<file path="src/rtl/serial_adder_ctrl_if.sv">
`default_nettype none
// ============================================================================
// Module      : serial_adder_ctrl_if
// Description : Handshake and data bundle for the bit-serial adder.
//               master : requester (drives start/a/b/cin, observes results)
//               slave  : adder (observes request, drives busy/done/sum/cout/ovf)
// Signals     : start, a[WIDTH], b[WIDTH], cin   -> request side
//               busy, done, sum[WIDTH], cout, ovf -> result side
// Revision    : 1.0 - initial release
// ============================================================================
interface serial_adder_ctrl_if #(
    parameter int WIDTH = 8
);
    logic             start;
    logic [WIDTH-1:0] a;
    logic [WIDTH-1:0] b;
    logic             cin;
    logic             busy;
    logic             done;
    logic [WIDTH-1:0] sum;
    logic             cout;
    logic             ovf;

    modport master (
        output start, a, b, cin,
        input  busy, done, sum, cout, ovf
    );

    modport slave (
        input  start, a, b, cin,
        output busy, done, sum, cout, ovf
    );
endinterface : serial_adder_ctrl_if
`default_nettype wire

</file>
<file path="src/rtl/serial_adder_ctrl.sv">
`default_nettype none
// ============================================================================
// Module      : serial_adder_ctrl
// Description : Bit-serial adder computing a+b+cin with a single reused
//               1-bit full adder, LSB first, one bit per clock.
//               A request is accepted in IDLE; WIDTH cycles of RUN follow,
//               then a one-cycle DONE with a done pulse. Results are
//               registered and only change at the completion edge.
// Ports       : clk   - clock, rising edge active
//               reset - synchronous active-high reset
//               bus   - serial_adder_ctrl_if.slave (start/a/b/cin in,
//                       busy/done/sum/cout/ovf out)
// Parameters  : WIDTH - operand/result width, 2..32
// Revision    : 1.0 - initial release
// ============================================================================
module serial_adder_ctrl #(
    parameter int WIDTH = 8
) (
    input  wire logic            clk,
    input  wire logic            reset,
    serial_adder_ctrl_if.slave   bus
);

    localparam int CW = $clog2(WIDTH) + 1;

    typedef enum logic [1:0] {
        S_IDLE = 2'd0,
        S_RUN  = 2'd1,
        S_DONE = 2'd2
    } state_t;

    state_t           state_q;
    logic [WIDTH-1:0] a_sh_q;
    logic [WIDTH-1:0] b_sh_q;
    logic [WIDTH-1:0] res_q;
    logic             carry_q;
    logic [CW-1:0]    cnt_q;
    logic             busy_q;
    logic             done_q;
    logic [WIDTH-1:0] sum_q;
    logic             cout_q;
    logic             ovf_q;

    // The single full adder shared by every bit position.
    logic             fa_sum_d;
    logic             fa_carry_d;
    logic [WIDTH-1:0] res_d;
    logic             last_bit_d;

    assign fa_sum_d   = a_sh_q[0] ^ b_sh_q[0] ^ carry_q;
    assign fa_carry_d = (a_sh_q[0] & b_sh_q[0]) |
                        (a_sh_q[0] & carry_q)   |
                        (b_sh_q[0] & carry_q);

    // New bit enters at the MSB; after WIDTH shifts bit 0 sits at the LSB.
    assign res_d      = {fa_sum_d, res_q[WIDTH-1:1]};
    assign last_bit_d = (cnt_q == CW'(WIDTH - 1));

    always_ff @(posedge clk) begin
        if (reset) begin
            state_q <= S_IDLE;
            a_sh_q  <= '0;
            b_sh_q  <= '0;
            res_q   <= '0;
            carry_q <= 1'b0;
            cnt_q   <= '0;
            busy_q  <= 1'b0;
            done_q  <= 1'b0;
            sum_q   <= '0;
            cout_q  <= 1'b0;
            ovf_q   <= 1'b0;
        end else begin
            case (state_q)
                S_IDLE: begin
                    done_q <= 1'b0;
                    if (bus.start) begin
                        a_sh_q  <= bus.a;
                        b_sh_q  <= bus.b;
                        carry_q <= bus.cin;
                        cnt_q   <= '0;
                        busy_q  <= 1'b1;
                        state_q <= S_RUN;
                    end
                end

                S_RUN: begin
                    a_sh_q  <= {1'b0, a_sh_q[WIDTH-1:1]};
                    b_sh_q  <= {1'b0, b_sh_q[WIDTH-1:1]};
                    res_q   <= res_d;
                    carry_q <= fa_carry_d;
                    cnt_q   <= cnt_q + 1'b1;
                    if (last_bit_d) begin
                        // carry_q here is the carry into the MSB.
                        sum_q   <= res_d;
                        cout_q  <= fa_carry_d;
                        ovf_q   <= carry_q ^ fa_carry_d;
                        done_q  <= 1'b1;
                        state_q <= S_DONE;
                    end
                end

                S_DONE: begin
                    done_q  <= 1'b0;
                    busy_q  <= 1'b0;
                    state_q <= S_IDLE;
                end

                default: begin
                    done_q  <= 1'b0;
                    busy_q  <= 1'b0;
                    state_q <= S_IDLE;
                end
            endcase
        end
    end

    assign bus.busy = busy_q;
    assign bus.done = done_q;
    assign bus.sum  = sum_q;
    assign bus.cout = cout_q;
    assign bus.ovf  = ovf_q;

endmodule : serial_adder_ctrl
`default_nettype wire
</file>
<file path="src/flat_wrapper.sv">
// flat-port wrapper written by rule: the top's interface ports become plain ports
module serial_adder_ctrl_flat 
#(
    parameter int WIDTH = 8
)
  (clk, reset, bus_start, bus_a, bus_b, bus_cin, bus_busy, bus_done, bus_sum, bus_cout, bus_ovf);
  serial_adder_ctrl_if #(.WIDTH(WIDTH)) bus_i ();
  input  wire logic clk;
  input  wire logic reset;
  input wire logic [$bits(bus_i.start)-1:0] bus_start;
  input wire logic [$bits(bus_i.a)-1:0] bus_a;
  input wire logic [$bits(bus_i.b)-1:0] bus_b;
  input wire logic [$bits(bus_i.cin)-1:0] bus_cin;
  output wire logic [$bits(bus_i.busy)-1:0] bus_busy;
  output wire logic [$bits(bus_i.done)-1:0] bus_done;
  output wire logic [$bits(bus_i.sum)-1:0] bus_sum;
  output wire logic [$bits(bus_i.cout)-1:0] bus_cout;
  output wire logic [$bits(bus_i.ovf)-1:0] bus_ovf;
  assign bus_i.start = bus_start;
  assign bus_i.a = bus_a;
  assign bus_i.b = bus_b;
  assign bus_i.cin = bus_cin;
  assign bus_busy = bus_i.busy;
  assign bus_done = bus_i.done;
  assign bus_sum = bus_i.sum;
  assign bus_cout = bus_i.cout;
  assign bus_ovf = bus_i.ovf;
  serial_adder_ctrl #(.WIDTH(WIDTH)) u_core (.clk(clk), .reset(reset), .bus(bus_i));
endmodule
</file>
<file path="config.mk">
export PLATFORM = ihp-sg13g2
export DESIGN_NAME = serial_adder_ctrl_flat
export DESIGN_NICKNAME = d
export VERILOG_FILES = /design/src/rtl/serial_adder_ctrl_if.sv /design/src/rtl/serial_adder_ctrl.sv /design/src/flat_wrapper.sv
export SDC_FILE = /design/constraint.sdc
export NUM_CORES = 1
export LEC_CHECK = 0
export ABC_AREA = 0
export BUFFER_PORTS_ARGS = -buffer_cell sg13g2_buf_1
export CORE_MARGIN = 24
export CORE_UTILIZATION = 45
export CTS_BUF_LIST = sg13g2_buf_4 sg13g2_buf_8
export DETAILED_ROUTE_END_ITERATION = 10
export PLACE_DENSITY = 0.69
export SLEW_MARGIN = 20
export SYNTH_ARGS = -nofsm -noshare
export SYNTH_HDL_FRONTEND = slang
export SYNTH_SLANG_ARGS = --single-unit
</file>
<file path="constraint.sdc">
create_clock -name clk -period 0.9 [get_ports clk]
set_input_delay 0 -clock clk [delete_from_list [all_inputs] [get_ports clk]]
set_output_delay 0 -clock clk [all_outputs]
set_load 0.005 [all_outputs]
</file>
<file path="ihp-sg13g2_excerpts/config.mk">
# From ihp-sg13g2/config.mk (excerpt)
# The design's config.mk overrides what is set with ?=.
export DONT_USE_CELLS += \
sg13g2_lgcp_1 \
sg13g2_sighold \
sg13g2_slgcp_1 \
sg13g2_dfrbp_2
export MIN_ROUTING_LAYER    ?= Metal2
export MAX_ROUTING_LAYER    ?= Metal5
</file>
<file path="ihp-sg13g2_excerpts/tech.lef">
# From ihp-sg13g2/lef/sg13g2_tech.lef (excerpt)
LAYER Metal1
  TYPE ROUTING ;
  DIRECTION HORIZONTAL ;
  PITCH 0.42 ;
  WIDTH 0.16 ;
END Metal1
LAYER Metal2
  TYPE ROUTING ;
  DIRECTION VERTICAL ;
  PITCH 0.48 ;
  WIDTH 0.20 ;
END Metal2
LAYER Metal3
  TYPE ROUTING ;
  DIRECTION HORIZONTAL ;
  PITCH 0.42 ;
  WIDTH 0.20 ;
END Metal3
LAYER Metal4
  TYPE ROUTING ;
  DIRECTION VERTICAL ;
  PITCH 0.48 ;
  WIDTH 0.20 ;
END Metal4
LAYER Metal5
  TYPE ROUTING ;
  DIRECTION HORIZONTAL ;
  PITCH 0.42 ;
  WIDTH 0.20 ;
END Metal5
# From ihp-sg13g2/lef/sg13g2_stdcell.lef (excerpt)
SITE CoreSite
  CLASS CORE ;
  SIZE 0.48 BY 3.78 ;
END CoreSite
</file>
<file path="ihp-sg13g2_excerpts/setRC.tcl">
# From ihp-sg13g2/setRC.tcl (excerpt)
# kohm/um and pF/um, for estimates until the routed wires are extracted.
set_layer_rc -layer Metal2 -resistance 2.53519E-03 -capacitance 1.69121E-04
set_layer_rc -layer Metal3 -resistance 1.54329E-03 -capacitance 1.82832E-04
set_layer_rc -layer Metal4 -resistance 6.31424E-04 -capacitance 1.66454E-04
set_layer_rc -layer Metal5 -resistance 6.84051E-04 -capacitance 8.57431E-05
set_wire_rc -signal -resistance 2.07259E-03 -capacitance 1.73072E-04
set_wire_rc -clock -resistance 2.48603E-03 -capacitance 1.44812E-04
</file>
<file path="ihp-sg13g2_excerpts/cells.lib">
/* Excerpt of the cell library that the flow read, with its values unchanged. It holds, for a
   selection of cell families, the type with the most total area after synthesis of run 1. Some
   cells of the worst setup path after layout of run 1 are included. Delay tables are given for some
   arcs of that path, cut to the rows and columns near its slews and loads. Further tables are
   examples, with their first few index points only. Other cells, attributes and tables are omitted.
   */
/* ihp-sg13g2/lib/sg13g2_stdcell_typ_1p20V_25C.lib */
library (sg13g2_stdcell_typ_1p20V_25C) {
  delay_model : table_lookup;
  capacitive_load_unit (1,pf);
  leakage_power_unit : "1pW";
  time_unit : "1ns";
  voltage_unit : "1V";
  input_threshold_pct_fall : 50;
  input_threshold_pct_rise : 50;
  nom_temperature : 25;
  nom_voltage : 1.2;
  output_threshold_pct_fall : 50;
  output_threshold_pct_rise : 50;
  slew_lower_threshold_pct_fall : 20;
  slew_lower_threshold_pct_rise : 20;
  slew_upper_threshold_pct_fall : 80;
  slew_upper_threshold_pct_rise : 80;
  operating_conditions (sg13g2_stdcell_typ_1p20V_25C) {
    process : 1;
    temperature : 25;
    voltage : 1.2;
  }
  power_lut_template (POWER_7x7ds1) {
    variable_1 : input_transition_time;
    variable_2 : total_output_net_capacitance;
  }
  lu_table_template (TIMING_DELAY_7x7ds1) {
    variable_1 : input_net_transition;
    variable_2 : total_output_net_capacitance;
  }
  power_lut_template (passive_POWER_7x1ds1) {
    variable_1 : input_transition_time;
  }
  cell (sg13g2_a22oi_1) {
    area : 10.8486;
    cell_leakage_power : 138.865;
    pin (Y) {
      direction : "output";
      function : "!((A1*A2)+(B1*B2))";
    }
    pin (A1) {
      direction : "input";
      capacitance : 0.00310361;
    }
    pin (A2) {
      direction : "input";
      capacitance : 0.00309569;
    }
    pin (B1) {
      direction : "input";
      capacitance : 0.00303787;
    }
    pin (B2) {
      direction : "input";
      capacitance : 0.00301539;
    }
  }
  cell (sg13g2_buf_1) {
    area : 7.2576;
    pin (X) {
      direction : "output";
      function : "A";
      timing () {
        related_pin : "A";
        timing_sense : positive_unate;
        timing_type : combinational;
        cell_fall (TIMING_DELAY_7x7ds1) {
          index_1 ("0.0186, 0.0966");
          index_2 ("0.001, 0.0234, 0.039");
          values ( \
            "0.0526983, 0.107891, 0.142774", \
            "0.0854813, 0.142136, 0.177085" \
          );
        }
      }
    }
    pin (A) {
      direction : "input";
      capacitance : 0.00226339;
    }
  }
  cell (sg13g2_dfrbpq_1) {
    area : 48.9888;
    cell_leakage_power : 510.516;
    pin (Q) {
      direction : "output";
      function : "IQ";
      timing () {
        related_pin : "CLK";
        timing_sense : non_unate;
        timing_type : rising_edge;
        cell_fall (TIMING_DELAY_7x7ds1) {
          index_1 ("0.0186, 0.0966, 0.174");
          index_2 ("0.001, 0.0234, 0.039");
          values ( \
            "0.154285, 0.209118, 0.243731", \
            "0.191894, 0.246853, 0.281603", \
            "0.217177, 0.272107, 0.306819" \
          );
        }
      }
    }
    pin (CLK) {
      direction : "input";
      capacitance : 0.00276968;
      internal_power () {
        rise_power (passive_POWER_7x1ds1) {
          index_1 ("0.0186, 0.0966");
          values ( \
            "0.0110468, 0.0106605" \
          );
        }
      }
    }
    pin (D) {
      direction : "input";
      capacitance : 0.00141962;
    }
    pin (RESET_B) {
      direction : "input";
      capacitance : 0.00508666;
    }
    ff (IQ,IQN) {
      clear : "RESET_B'";
      clocked_on : "CLK";
      next_state : "D";
    }
  }
  cell (sg13g2_inv_1) {
    area : 5.4432;
    cell_leakage_power : 63.0032;
    pin (Y) {
      direction : "output";
      function : "!(A)";
    }
    pin (A) {
      direction : "input";
      capacitance : 0.00286745;
    }
  }
  cell (sg13g2_mux2_1) {
    area : 18.144;
    cell_leakage_power : 246.339;
    pin (X) {
      direction : "output";
      function : "(!S*A0)+(S*A1)";
      internal_power () {
        related_pin : "S";
        rise_power (POWER_7x7ds1) {
          index_1 ("0.0186, 0.0966");
          index_2 ("0.001, 0.0234");
          values ( \
            "0.00907677, 0.00945737", \
            "0.00898543, 0.00934673" \
          );
        }
      }
    }
    pin (A0) {
      direction : "input";
      capacitance : 0.00278055;
    }
    pin (A1) {
      direction : "input";
      capacitance : 0.00288461;
    }
    pin (S) {
      direction : "input";
      capacitance : 0.00505031;
    }
  }
  cell (sg13g2_nand2_1) {
    area : 7.2576;
    cell_leakage_power : 81.2456;
    pin (Y) {
      direction : "output";
      function : "!(A*B)";
    }
    pin (A) {
      direction : "input";
      capacitance : 0.00288593;
    }
    pin (B) {
      direction : "input";
      capacitance : 0.00297812;
    }
  }
  cell (sg13g2_nand2_2) {
    area : 10.8864;
    pin (Y) {
      direction : "output";
      function : "!(A*B)";
      timing () {
        related_pin : "B";
        timing_sense : negative_unate;
        timing_type : combinational;
        cell_rise (TIMING_DELAY_7x7ds1) {
          index_1 ("0.0186, 0.0966");
          index_2 ("0.001, 0.0468");
          values ( \
            "0.0246127, 0.0903247", \
            "0.0487727, 0.133504" \
          );
        }
      }
    }
    pin (A) {
      direction : "input";
      capacitance : 0.00559162;
    }
    pin (B) {
      direction : "input";
      capacitance : 0.00571313;
    }
  }
  cell (sg13g2_nor2b_2) {
    area : 12.7008;
    pin (Y) {
      direction : "output";
      function : "!(A+!B_N)";
      timing () {
        related_pin : "A";
        timing_sense : negative_unate;
        timing_type : combinational;
        cell_rise (TIMING_DELAY_7x7ds1) {
          index_1 ("0.0186, 0.0966, 0.174");
          index_2 ("0.001, 0.0468");
          values ( \
            "0.0307219, 0.166918", \
            "0.0513053, 0.202243", \
            "0.0617032, 0.235822" \
          );
        }
      }
    }
    pin (A) {
      direction : "input";
      capacitance : 0.00567165;
    }
    pin (B_N) {
      direction : "input";
      capacitance : 0.00268047;
    }
  }
}
</file>
======== Word level (Yosys, flattened, before mapping) ========
Index checks and enable logic that the tools add are counted.
W data, S select, Z words.
storage, ports and cells
  bits in registers ....................... 43
  input port bits ......................... 20
  output and inout port bits .............. 12
  word-level logic and storage cells ...... 45
operators by class
  $add $sub $neg .......................... 1
  equality and inequality tests ........... 4
  muxes and demuxes ....................... 13
  bitwise gates (word level) .............. 9
  reduce and logical (&&, ||, !) cells .... 7
operators with widths
  cell                   number
  $pmux W8 S2            2
  $mux W8                2
  $pmux W4 S2            1
  $reduce_and A2 Y1      4
  $add A4 B1 Y4 const B  1
  $eq A4 B3 Y1 const B   1
  $mux W2                2
  $mux W4                1
  $pmux W1 S2            2
  $pmux W2 S2            1
  $and A1 B1 Y1          3
  $xor A1 B1 Y1          3
  $eq A2 B1 Y1 const B   1
  $logic_not A2 Y1       1
  $mux W1                2
  $ne A2 B1 Y1 const B   1
  $ne A2 B2 Y1 const B   1
  $or A1 B1 Y1           2
  $reduce_bool A2 Y1     1
  $reduce_or A2 Y1       1
  $not A1 Y1             1

======== Depth between registers and ports, before layout ========
Gate-level depths: netlist of run 1.
  word-level depth ........................ 4
  mapped depth ............................ 7
  mapped depth without buffers ............ 4

======== Worst setup path before layout of run 1 ========
OpenSTA, ideal clock, no wires.
  path type ............................... reg-to-reg
  start point ............................. reg u_core.state_q[1]
  end point ............................... reg u_core.cout_q (netlist: u_core.bus.cout)
  setup time .............................. 126 ps
  arrival ................................. 818 ps
  required time ........................... 774 ps
  path slack .............................. -44 ps
  cell stages (with the launch flop) ...... 8
  path buffers ............................ 3
  clock period less this slack ............ 944 ps
  cells stage by stage .................... dfrbpq_1 > buf_8 > nand2b_1 > buf_4 > nor4_2 > buf_8 > nor2_2 > nor3_2
on the way
  cells in the longest elaborated chain, start to end .. 2
ends and longest elaborated chain
  element                      line                     source
  start, declared              serial_adder_ctrl.sv:32  state_t state_q;
  start signal, assigned       serial_adder_ctrl.sv:61  state_q <= S_IDLE;
  start signal, assigned       serial_adder_ctrl.sv:82  state_q <= S_RUN;
  start signal, assigned       serial_adder_ctrl.sv:98  state_q <= S_DONE;
  $eq A2 B1 Y1                 serial_adder_ctrl.sv:73  case (state_q)
  $reduce_and A2 Y1 (no line)  --
  end signal, assigned         serial_adder_ctrl.sv:95  cout_q <= fa_carry_d;
  end, declared                serial_adder_ctrl.sv:41  logic cout_q;
Every way passes these cells.
A chain may end at the register's enable or synchronous reset.

======== Worst setup path after layout of run 1 ========
  start point ............................. reg u_core.state_q[1]
  end point ............................... reg u_core.sum_q[1] (netlist: u_core.bus.sum[1])
on the way
  cells in the longest elaborated chain, start to end .. 2
ends and longest elaborated chain
  element                      line                     source
  $eq A2 B1 Y1                 serial_adder_ctrl.sv:73
  $reduce_and A2 Y1 (no line)  --
  end signal, assigned         serial_adder_ctrl.sv:94  sum_q <= res_d;
  end, declared                serial_adder_ctrl.sv:40  logic [WIDTH-1:0] sum_q;
Every way passes these cells.

======== The excerpt's cells in the synthesized netlist of run 1 ========
cells by type
  cell type                      number  area of all instances (µm²)
  dfrbpq_1                       42      2057.5
  mux2_1                         15      272.2
  a22oi_1                        19      206.1
  nand2_1                        28      203.2
  inv_1                          20      108.9
  nand2_2                        8       87.1
  buf_1                          5       36.3
  nor2b_2                        1       12.7
  types not in the excerpt (20)  70      745.7
  all cells                      208     3729.7

======== Cell delays on the worst setup path of the routed design of run 1 ========
Loads are pin plus wire capacitance. Wire resistance can move a delay away from a plain table lookup.
start of the path
  path type ............................... reg-to-reg
  launch clock arrival .................... 0.2256 ns
arc by arc
  cell type  pins    transitions  wire delay to the input (ns)  input transition (ns)  fanout  load (pF)  cell delay (ns)  output arrival (ns)
  dfrbpq_1   CLK->Q  rise->fall   0.0000                        0.0442                 2       0.0111     0.1913           0.4170
  buf_4      A->X    fall->fall   0.0001                        0.0426                 7       0.0336     0.0965           0.5136
  nor2b_2    A->Y    fall->rise   0.0002                        0.0395                 2       0.0071     0.0549           0.5687
  nand3b_1   C->Y    rise->fall   0.0000                        0.0492                 2       0.0095     0.1224           0.6910
  buf_4      A->X    fall->fall   0.0001                        0.1027                 8       0.0391     0.1282           0.8193
  buf_1      A->X    fall->fall   0.0010                        0.0452                 1       0.0064     0.0774           0.8977
  nand2_2    B->Y    fall->rise   0.0000                        0.0298                 1       0.0072     0.0374           0.9351
  a21oi_2    A2->Y   rise->fall   0.0001                        0.0294                 1       0.0032     0.0494           0.9846
at the end point
  arrival ................................. 0.9846 ns
  required time ........................... 1.0047 ns
  path slack .............................. 0.0200 ns

==> run_results.csv, run 1 <==
group,metric,value,unit
pwr,combPwrFrac,7.3,%
status,outcome,"finished, final reports clean",
setup_path,r2r_start,"u_core.state_q[1]",
routing,drcViolationCount,0,
sta,max_freq,1140,MHz
grt,grtUsagemetal4,0,%
cells_and_area,areaGrowthSynthToFinish,25.3,%
floorplan,initial_core_util,47.3,%
setup_path,cp_slowest_cell,"dfrbpq_1",
setup_path,crit_chain,"buf_4 > nor2b_2 > nand3b_1 > buf_4 > buf_1 > nand2_2 > a21oi_2",
cells_and_area,fin_util,59.3,%
clock_tree,clock-root-buffer,"buf_4",
grt,antenna_found_initial,0,
synthesis,synth.cell_area,0.00373,mm^2
setup_path,timing.critical_path.buf_inv,3,
sta,fin_worst_skew,4.94,ps
sta,finalSetupViolCount,0,
synthesis,synth_seq_cells,42,
floorplan,dieArea,0.0193,mm^2
grt,gr-total-overflow,0,
hold_path,hold_start,"bus_cin",
placed_design,io_buffers,31,
clock_tree,cts_sinks,42,
sta,min_period,880,ps
hold_path,min_path_type,"in -> reg",
pwr,swShare,16.1,%
grt,grt_pass1_wl,9710,um
floorplan,io_pins,32,
sta,period_share,97.8,%
synthesis,ys_seq_area_share,55.2,%
cells_and_area,antenna_cells,0,
routing,detailedRoute.firstPassIterationCount,4,
floorplan,die_h,139,um
setup_path,endpoint_kind,"flop",
floorplan,coreArea,0.00789,mm^2
synthesis,yosysWarnings,1,
pwr,leakage,0.220,uW
cells_and_area,drive_gt1_share,17.0,%
synthesis,synthCells,208,
setup_path,crit_fanout,8,
floorplan,fp-row-count,23,
routing,wl,6170,um
setup_path,path_class,"reg -> reg",
sta,whs,17.1,ps
placed_design,gp_routability_congestion,0.499,
setup_path,worstSetupStartpointType,"flop",
setup_path,cp_common_cell,"buf_4",
sta,rsz0062_at_grt,"yes",
floorplan,tap_cells,0,
grt,metal2_usage,10.8,%
grt,grt-busiest-layer,"Metal2",
routing,drt.antenna.violating_nets,0,
routing,post_drt_wl_per_cell,19.4,um
pwr,power_density,795,mW/mm^2
setup_path,critPathTopFamily,"buffers and inverters",
pwr,ir_drop,0.00584,V
sta,slew_violations,0,
setup_path,critPathMaxStageDelay,190,ps
grt,grt_max_degree,9,
grt,gr-usage-metal3,7.66,%
clock_tree,cts_made_buffers,9,
pwr,p_sw,597,uW
setup_path,crit_start,"u_core.state_q[1]",
grt,grtUsageTotal,4.54,%
pwr,clkPwrFrac,22.0,%
routing,via_per_inst,4.96,
clock_tree,clockBufferDepth,2,
clock_tree,htree_num_levels,3,
setup_path,arrival,980,ps
pwr,internal_power,3120,uW
clock_tree,cts_tree,"done",
pwr,power_frac_seq,70.8,%
cells_and_area,n_fill_cell,433,
grt,grt_pass1_vias,1619,
synthesis,synth.avg_cell_area,17.9,um^2
routing,num_vias,1578,
clock_tree,clock_latency,230,ps
synthesis,ys_types,28,
cells_and_area,nets,334,
sta,hold_viol,0,
floorplan,fp.dieW,139,um
placed_design,hpwl,4790,um
setup_path,cp_data_required_time,1000,ps
sta,max_slew.worst_pin.slew,195,ps
sta,slew_headroom,92.2,%
sta,drv_fanout,0,
job,maxCapViolCount,0,
routing,drt_iter0_drc,85,
clock_tree,clkSlewWorstSetupHoldPaths,40,ps
power groups by stage:
stage | logic, uW | clock network [uW] | registers (uW)
finish | 271 | 817 | 2630
global placement | 238 | 0 | 2660
CTS | 247 | 849 | 2630
detailed placement | 243 | 0 | 2660
global route | 302 | 940 | 2630
floorplan | 180 | 0 | 2650
worst min-delay path, cell delays in order:
cell,delay (ps)
buf_1,60
a221oi_1,100
nor3_1,40
sequential cells by signal, indices dropped and copies added (netlist names):
name             cells
u_core.bus.sum       8
u_core.a_sh_q        8
u_core.bus.done      1
u_core.bus.cout      1
u_core.b_sh_q        8
u_core.carry_q       1
u_core.bus.busy      1
u_core.bus.ovf       1
u_core.cnt_q         4
u_core.state_q       2
u_core.res_q         7
routing by layer:
metal / share of wire [%] / vias to the layer above / wire length, um
Metal1: - / 901 / -
Metal4: 2.2 / 0 / 135
Metal3: 46 / 25 / 2810
Metal2: 52 / 652 / 3220
Metal5: 0 / - / 0
synth_stat cells:
| library cell | count | area [um^2] |
|---|---|---|
| a21oi_1 | 13 | 118 |
| a21oi_2 | 7 | 102 |
| a221oi_1 | 1 | 14.5 |
| a22oi_1 | 19 | 206 |
| and2_1 | 1 | 9.07 |
| and3_1 | 1 | 12.7 |
| buf_1 | 5 | 36.3 |
| buf_2 | 3 | 27.2 |
| buf_4 | 2 | 29.0 |
| buf_8 | 3 | 70.8 |
| dfrbpq_1 | 42 | 2060 |
| inv_1 | 20 | 109 |
| mux2_1 | 15 | 272 |
| nand2_1 | 28 | 203 |
| nand2_2 | 8 | 87.1 |
| nand2b_1 | 3 | 27.2 |
| nand3b_1 | 1 | 12.7 |
| nor2_1 | 14 | 102 |
| nor2_2 | 1 | 10.9 |
| nor2b_1 | 3 | 27.2 |
| nor2b_2 | 1 | 12.7 |
| nor3_1 | 7 | 63.5 |
| nor3_2 | 1 | 16.3 |
| nor4_2 | 1 | 21.8 |
| o21ai_1 | 4 | 36.3 |
| or2_1 | 1 | 9.07 |
| tiehi | 1 | 7.26 |
| xnor2_1 | 2 | 29.0 |
cells in the final DEF, fill, tap and decap left out:
master / count
nor4_2: 1
and2_2: 1
buf_4: 15
nand2_1: 25
nor2_1: 14
buf_8: 4
dfrbpq_1: 39
nor3_2: 3
o21ai_1: 4
nand2_2: 11
xnor2_1: 2
dfrbpq_2: 3
nor3_1: 5
buf_1: 52
a22oi_1: 19
nor2b_1: 3
nor2b_2: 1
a21oi_2: 8
nor2_2: 1
nand2b_2: 1
inv_1: 26
or2_1: 1
nand2b_1: 2
buf_2: 5
tiehi: 42
nand3b_1: 1
mux2_1: 15
and3_1: 1
a21oi_1: 12
a221oi_1: 1
worst paths after layout:
check / cells past startpoint / slack (ps) / endpoint
max: 7 / 20 / u_core.bus.sum[1]
min: 3 / 20 / u_core.carry_q
max reg2reg: 7 / 20 / u_core.bus.sum[1]
min reg2reg: 2 / 300 / u_core.bus.sum[3]
repair_timing:
| action | in CTS | in global routing |
|---|---|---|
| endpoints found under the hold margin | 0 | 0 |
| endpoints found under the setup margin | 18 | 29 |
| setup buffers | 0 | 8 |
| pin swaps | 1 | 10 |
| resized for setup | 5 | 22 |
| hold buffers | 0 | 0 |
cell type report:
type                            instances  area [um^2]  share of cell area (%)
Clock buffer                            9          131                    2.79
Multi-Input combinational cell        132         1430                    30.6
Timing Repair Buffer                   67          604                    12.9
Clock inverter                          6         32.7                   0.698
Inverter                               20          109                    2.33
Tie cell                               42          305                    6.52
Sequential cell                        42         2060                    44.1
stage by stage:
step	power [uW]	instance area, um^2	TNS [ps]	setup WS, ps	std cells
finish	3720	4680	0	20.0	318
global route	3870	4680	-437	-46.5	318
CTS	3720	4530	-45.4	-25.2	311
detailed placement	2900	4350	-194	-30.4	296
global placement	2900	4350	0	8.00	296
floorplan	2830	4030	-719	-43.7	249
kinds of logic (layout without fill, tap and decap cells):
group / Yosys count / after routing / synth area share [%]
xor+xnor: 2 / 2 / 0.778
flops: 42 / 42 / 55.2
compound gates: 44 / 44 / 12.8
other cells: 1 / 42 / 0.195
mux: 15 / 15 / 7.30
simple gates: 71 / 71 / 16.5
buf+inv: 33 / 102 / 7.30
No activity file was read; power rests on OpenSTA's default activity.
==> run 2, diff against run 1 <==
--- a/config.mk
+++ b/config.mk
@@ -12,6 +12,7 @@
 export CTS_BUF_LIST = sg13g2_buf_4 sg13g2_buf_8
 export DETAILED_ROUTE_END_ITERATION = 10
 export PLACE_DENSITY = 0.69
+export REMOVE_ABC_BUFFERS = 1
 export SLEW_MARGIN = 20
 export SYNTH_ARGS = -nofsm -noshare
 export SYNTH_HDL_FRONTEND = slang
==> run 2 against run 1 <==
Compared with the run above:
- sequential share of layout area shrank 0.39 points
- clock-buffer cell count is the same
- clock skew shrank 1.7 ps
- clock power is essentially flat
- core utilization grew 0.53 points
- worst hold slack gained 28 ps
- power grew 0.55%
- design area grew 0.89%
- routed wire length grew 2.8%
==> run_results.csv, run 2 (synthesis results as in run 1) <==
group,metric,value,unit
routing,num_vias,1567,
cells_and_area,nets,331,
cells_and_area,areaGrowthSynthToFinish,26.5,%
sta,rsz0062_at_grt,"yes",
cells_and_area,drive_gt1_share,16.8,%
clock_tree,cts_sinks,42,
status,outcome,"finished, final reports clean",
floorplan,io_pins,32,
clock_tree,cts_made_buffers,9,
placed_design,dp_slack,-35.6,ps
floorplan,initial_core_util,47.3,%
sta,min_period,887,ps
hold_path,min_path_type,"in -> reg",
pwr,leakage,0.221,uW
routing,post_drt_wl_per_cell,20.1,um
floorplan,tap_cells,0,
sta,finalWorstSetupSlack,12.8,ps
routing,highest_layer,"Metal4",
clock_tree,clockBufferDepth,2,
floorplan,die_h,139,um
setup_path,worstSetupStartpointType,"flop",
cells_and_area,final_common_cell,"buf_1",
setup_path,path_class,"reg -> reg",
sta,finalSetupViolCount,0,
setup_path,arrival,990,ps
clock_tree,htree_num_levels,3,
sta,fin_worst_skew,3.26,ps
routing,via_per_inst,4.97,
sta,period_share,98.6,%
routing,metal3_length,2580,um
hold_path,hold_start,"bus_start",
grt,grt_max_degree,9,
routing,drt.antenna.violating_nets,0,
pwr,ir_drop,0.00434,V
sta,final.setup.tns,0,ps
setup_path,crit_fanout,4,
clock_tree,clkSlewWorstSetupHoldPaths,50,ps
sta,slew_violations,0,
setup_path,endpoint_kind,"flop",
routing,drcViolationCount,0,
grt,gr-total-overflow,0,
cells_and_area,final_cell_area,0.00472,mm^2
sta,hold_viol,0,
clock_tree,cts_tree,"done",
setup_path,cp_data_required_time,1000,ps
placed_design,placed_area,0.00435,mm^2
job,maxCapViolCount,0,
grt,antenna_found_initial,0,
setup_path,crit_start,"u_core.state_q[1]",
pwr,power_density,793,mW/mm^2
clock_tree,clock-root-buffer,"buf_4",
floorplan,coreArea,0.00789,mm^2
sta,slew_headroom,92.6,%
floorplan,fp.dieW,139,um
placed_design,io_buffers,31,
placed_design,hpwl,4790,um
clock_tree,clock_latency,230,ps
routing,drt_iter0_drc,67,
floorplan,dieArea,0.0193,mm^2
sta,drv_fanout,0,
routing,wl,6340,um
sta,max_slew.worst_pin.slew,185,ps
grt,grt_pass1_vias,1624,
cells_and_area,final_cell_mix,"buf_1, tiehi, dfrbpq_1",
floorplan,fp-row-count,23,
cells_and_area,antenna_cells,0,
placed_design,gp_routability_congestion,0.479,
setup_path,r2r_start,"u_core.state_q[1]",
cells_and_area,fin_util,59.8,%
sta,max_freq,1130,MHz
routing,metal4_length,124,um
routing,detailedRoute.firstPassIterationCount,4,
routing,drt-metal2-wl,3640,um
grt,grt_pass1_wl,10100,um
grt,grtUsageTotal,4.72,%
## run 2: cell count changes in the layout (fill, tap and decap cells not counted)
cell	delta
buf_2	+1
buf_16	+2
nor2_2	+2
and2_2	-1
nor2_1	-2
and2_1	+1
nand2_2	-2
buf_4	-3
nand2_1	+2
dlygate4sd3_1	+1
buf_1	-4
## run 2: worst max-delay path, cell delays in order, from the launching register on
cell	delay (ps)
dfrbpq_1	180
nand2b_2	140
nor4_2	170
buf_2	160
nand2_2	60
a21oi_2	50
## run 2: cell type report
type	instances	area, um^2
Clock inverter	6	32.7
Clock buffer	9	131
Inverter	20	109
Fill cell	429	3170
Tie cell	42	305
Sequential cell	42	2060
Multi-Input combinational cell	132	1430
Timing Repair Buffer	64	648
## run 2: path summary, 6_finish.rpt
check	slack, ps	end	cells after the start
hold / removal	40	u_core.bus.busy	3
setup reg to reg	10	u_core.bus.sum[1]	5
setup / recovery	10	u_core.bus.sum[1]	5
hold reg to reg	300	u_core.bus.sum[7]	2
## run 2: through the flow
step	power, uW	instances	hold WS, ps
3_3_place_gp	2900	296	236
3_5_place_dp	2910	296	234
2_1_floorplan	2810	236	49.9
5_1_grt	3890	315	33.8
4_1_cts	3740	314	36.1
6_report	3740	315	44.8
## run 2: power by group
group          switching (uW)  total, uW  internal, uW
clock                     428        816           387
sequential               30.4       2630          2600
combinational             143        291           148
## run 2: layer usage
metal | vias to the layer above | GRT usage [%]
Metal4 | 0 | 0
Metal1 | 898 | -
Metal5 | - | 0
Metal2 | 651 | 12.5
Metal3 | 18 | 7.04
## run 2: what timing repair did
item	4_1_cts	5_1_grt
setup buffers	2	1
endpoints found under the hold margin	1	0
gates cloned	0	0
hold buffers	1	0
gates resized for setup	9	16
pin swaps	9	11
setup endpoints to repair	17	26
==> run 3, diff against run 2 <==
--- a/config.mk
+++ b/config.mk
@@ -13,6 +13,7 @@
 export DETAILED_ROUTE_END_ITERATION = 10
 export PLACE_DENSITY = 0.69
 export REMOVE_ABC_BUFFERS = 1
+export SETUP_SLACK_MARGIN = 0.1
 export SLEW_MARGIN = 20
 export SYNTH_ARGS = -nofsm -noshare
 export SYNTH_HDL_FRONTEND = slang
==> run 3 against run 2 <==
Compared with the run above:
- flip-flop and latch count did not move
- cell count rose by 1.3%
- core utilization rose by 0.51 points
- fmax fell by 4.5%
- clock-buffer cell count did not move
- global-route usage barely moved
- non-clock buffer count rose by 4
- the flow now finishes with violations (setup timing)
==> run_results.csv, run 3 (synthesis results as in run 1) <==
group,metric,value,unit
status,outcome,"finished, violations left",
status,violations,"setup timing",
cells_and_area,final_common_cell,"buf_1",
sta,final.setup.tns,-79.3,ps
routing,drt.antenna.violating_nets,0,
floorplan,io_pins,32,
sta,finalWorstSetupSlack,-29.4,ps
sta,hold_viol,0,
clock_tree,cts_made_buffers,9,
floorplan,die_h,139,um
pwr,leakage,0.217,uW
cells_and_area,fin_util,60.3,%
setup_path,worstSetupStartpointType,"flop",
sta,slew_headroom,92.3,%
sta,period_share,103,%
clock_tree,clock-root-buffer,"buf_4",
cells_and_area,drive_gt1_share,17.9,%
setup_path,path_class,"reg -> reg",
cells_and_area,final_cell_area,0.00476,mm^2
grt,grt_pass1_vias,1627,
floorplan,initial_core_util,47.3,%
floorplan,fp-row-count,23,
clock_tree,clkSlewWorstSetupHoldPaths,50,ps
routing,metal3_length,2600,um
routing,post_drt_wl_per_cell,19.9,um
sta,whs,44.6,ps
sta,finalSetupViolCount,3,
grt,antenna_found_initial,0,
sta,rsz0062_at_grt,"yes",
cells_and_area,areaGrowthSynthToFinish,27.5,%
setup_path,arrival,1030,ps
routing,detailedRoute.firstPassIterationCount,4,
routing,metal4_length,96,um
setup_path,cp_data_required_time,1000,ps
routing,drt_iter0_drc,110,
routing,via_per_inst,4.94,
sta,min_period,929,ps
sta,slew_violations,0,
clock_tree,clock_latency,230,ps
placed_design,io_buffers,31,
grt,grt_max_degree,9,
hold_path,min_path_type,"in -> reg",
routing,drt-metal2-wl,3650,um
routing,num_vias,1575,
grt,gr-total-overflow,0,
sta,max_freq,1080,MHz
pwr,total_power,3750,uW
cells_and_area,nets,335,
placed_design,hpwl,4790,um
floorplan,coreArea,0.00789,mm^2
clock_tree,htree_num_levels,3,
routing,wl,6350,um
sta,fin_worst_skew,4.08,ps
setup_path,endpoint_kind,"flop",
clock_tree,cts_sinks,42,
floorplan,tap_cells,0,
grt,grtUsageTotal,4.75,%
cells_and_area,final_cell_mix,"buf_1, tiehi, dfrbpq_1",
placed_design,gp_routability_congestion,0.479,
clock_tree,clockBufferDepth,2,
job,maxCapViolCount,0,
grt,grt_pass1_wl,10200,um
sta,drv_fanout,0,
cells_and_area,antenna_cells,0,
floorplan,dieArea,0.0193,mm^2
placed_design,placed_area,0.00435,mm^2
sta,max_slew.worst_pin.slew,193,ps
clock_tree,cts_tree,"done",
floorplan,fp.dieW,139,um
routing,drcViolationCount,0,
pwr,ir_drop,0.00427,V
setup_path,crit_fanout,4,
pwr,power_density,788,mW/mm^2
run 3: what timing repair did:
action | in CTS | in global routing
pin swaps | 11 | 5
endpoints found under the hold margin | 1 | 0
gates resized for setup | 18 | 11
setup endpoints to repair | 30 | 40
hold buffers | 1 | 0
setup buffers | 2 | 5
run 3: critical path, cell delays in order, from the launching register on:
cell and delay (ps):
dfrbpq_1 180, nand2b_2 140, nor4_2 200, buf_2 170, nand2_2 60, a21oi_2 60
run 3: path summary, 6_finish.rpt:
path | slack, ps | depth (start not counted) | end | startpoint
worst max-delay path | -30 | 5 | u_core.bus.sum[1] | u_core.state_q[1]
worst min-delay path | 40 | 4 | u_core.a_sh_q[4] | bus_a[4]
worst max register to register | -30 | 5 | u_core.bus.sum[1] | u_core.state_q[1]
worst min register to register | 300 | 2 | u_core.bus.sum[7] | u_core.bus.sum[7]
run 3: report_power, final:
group / switching [uW] / internal, uW / total (uW)
clock network: 430 / 387 / 818
registers: 29.2 / 2600 / 2630
logic: 144 / 155 / 299
total: 604 / 3140 / 3750
run 3: final cells by class:
type	count	area, um^2
fill	431	3130
sequential	42	2060
multi-input combinational	132	1430
timing repair buffer	68	682
tie	42	305
clock buffer	9	131
inverter	20	109
clock inverter	6	32.7
run 3: routing by layer:
layer,vias to the layer above,part of all wire (%),GRT usage [%]
Metal5,-,0,0
Metal4,0,1.5,0
Metal3,14,41,7.01
Metal2,655,58,12.7
Metal1,906,-,-
run 3: per-stage QoR:
step,setup WS (ps),std cells
global route,-86.4,319
floorplan,-797,236
detailed placement,-35.6,296
CTS,-11.2,314
finish,-29.4,319
global placement,-7.40,296
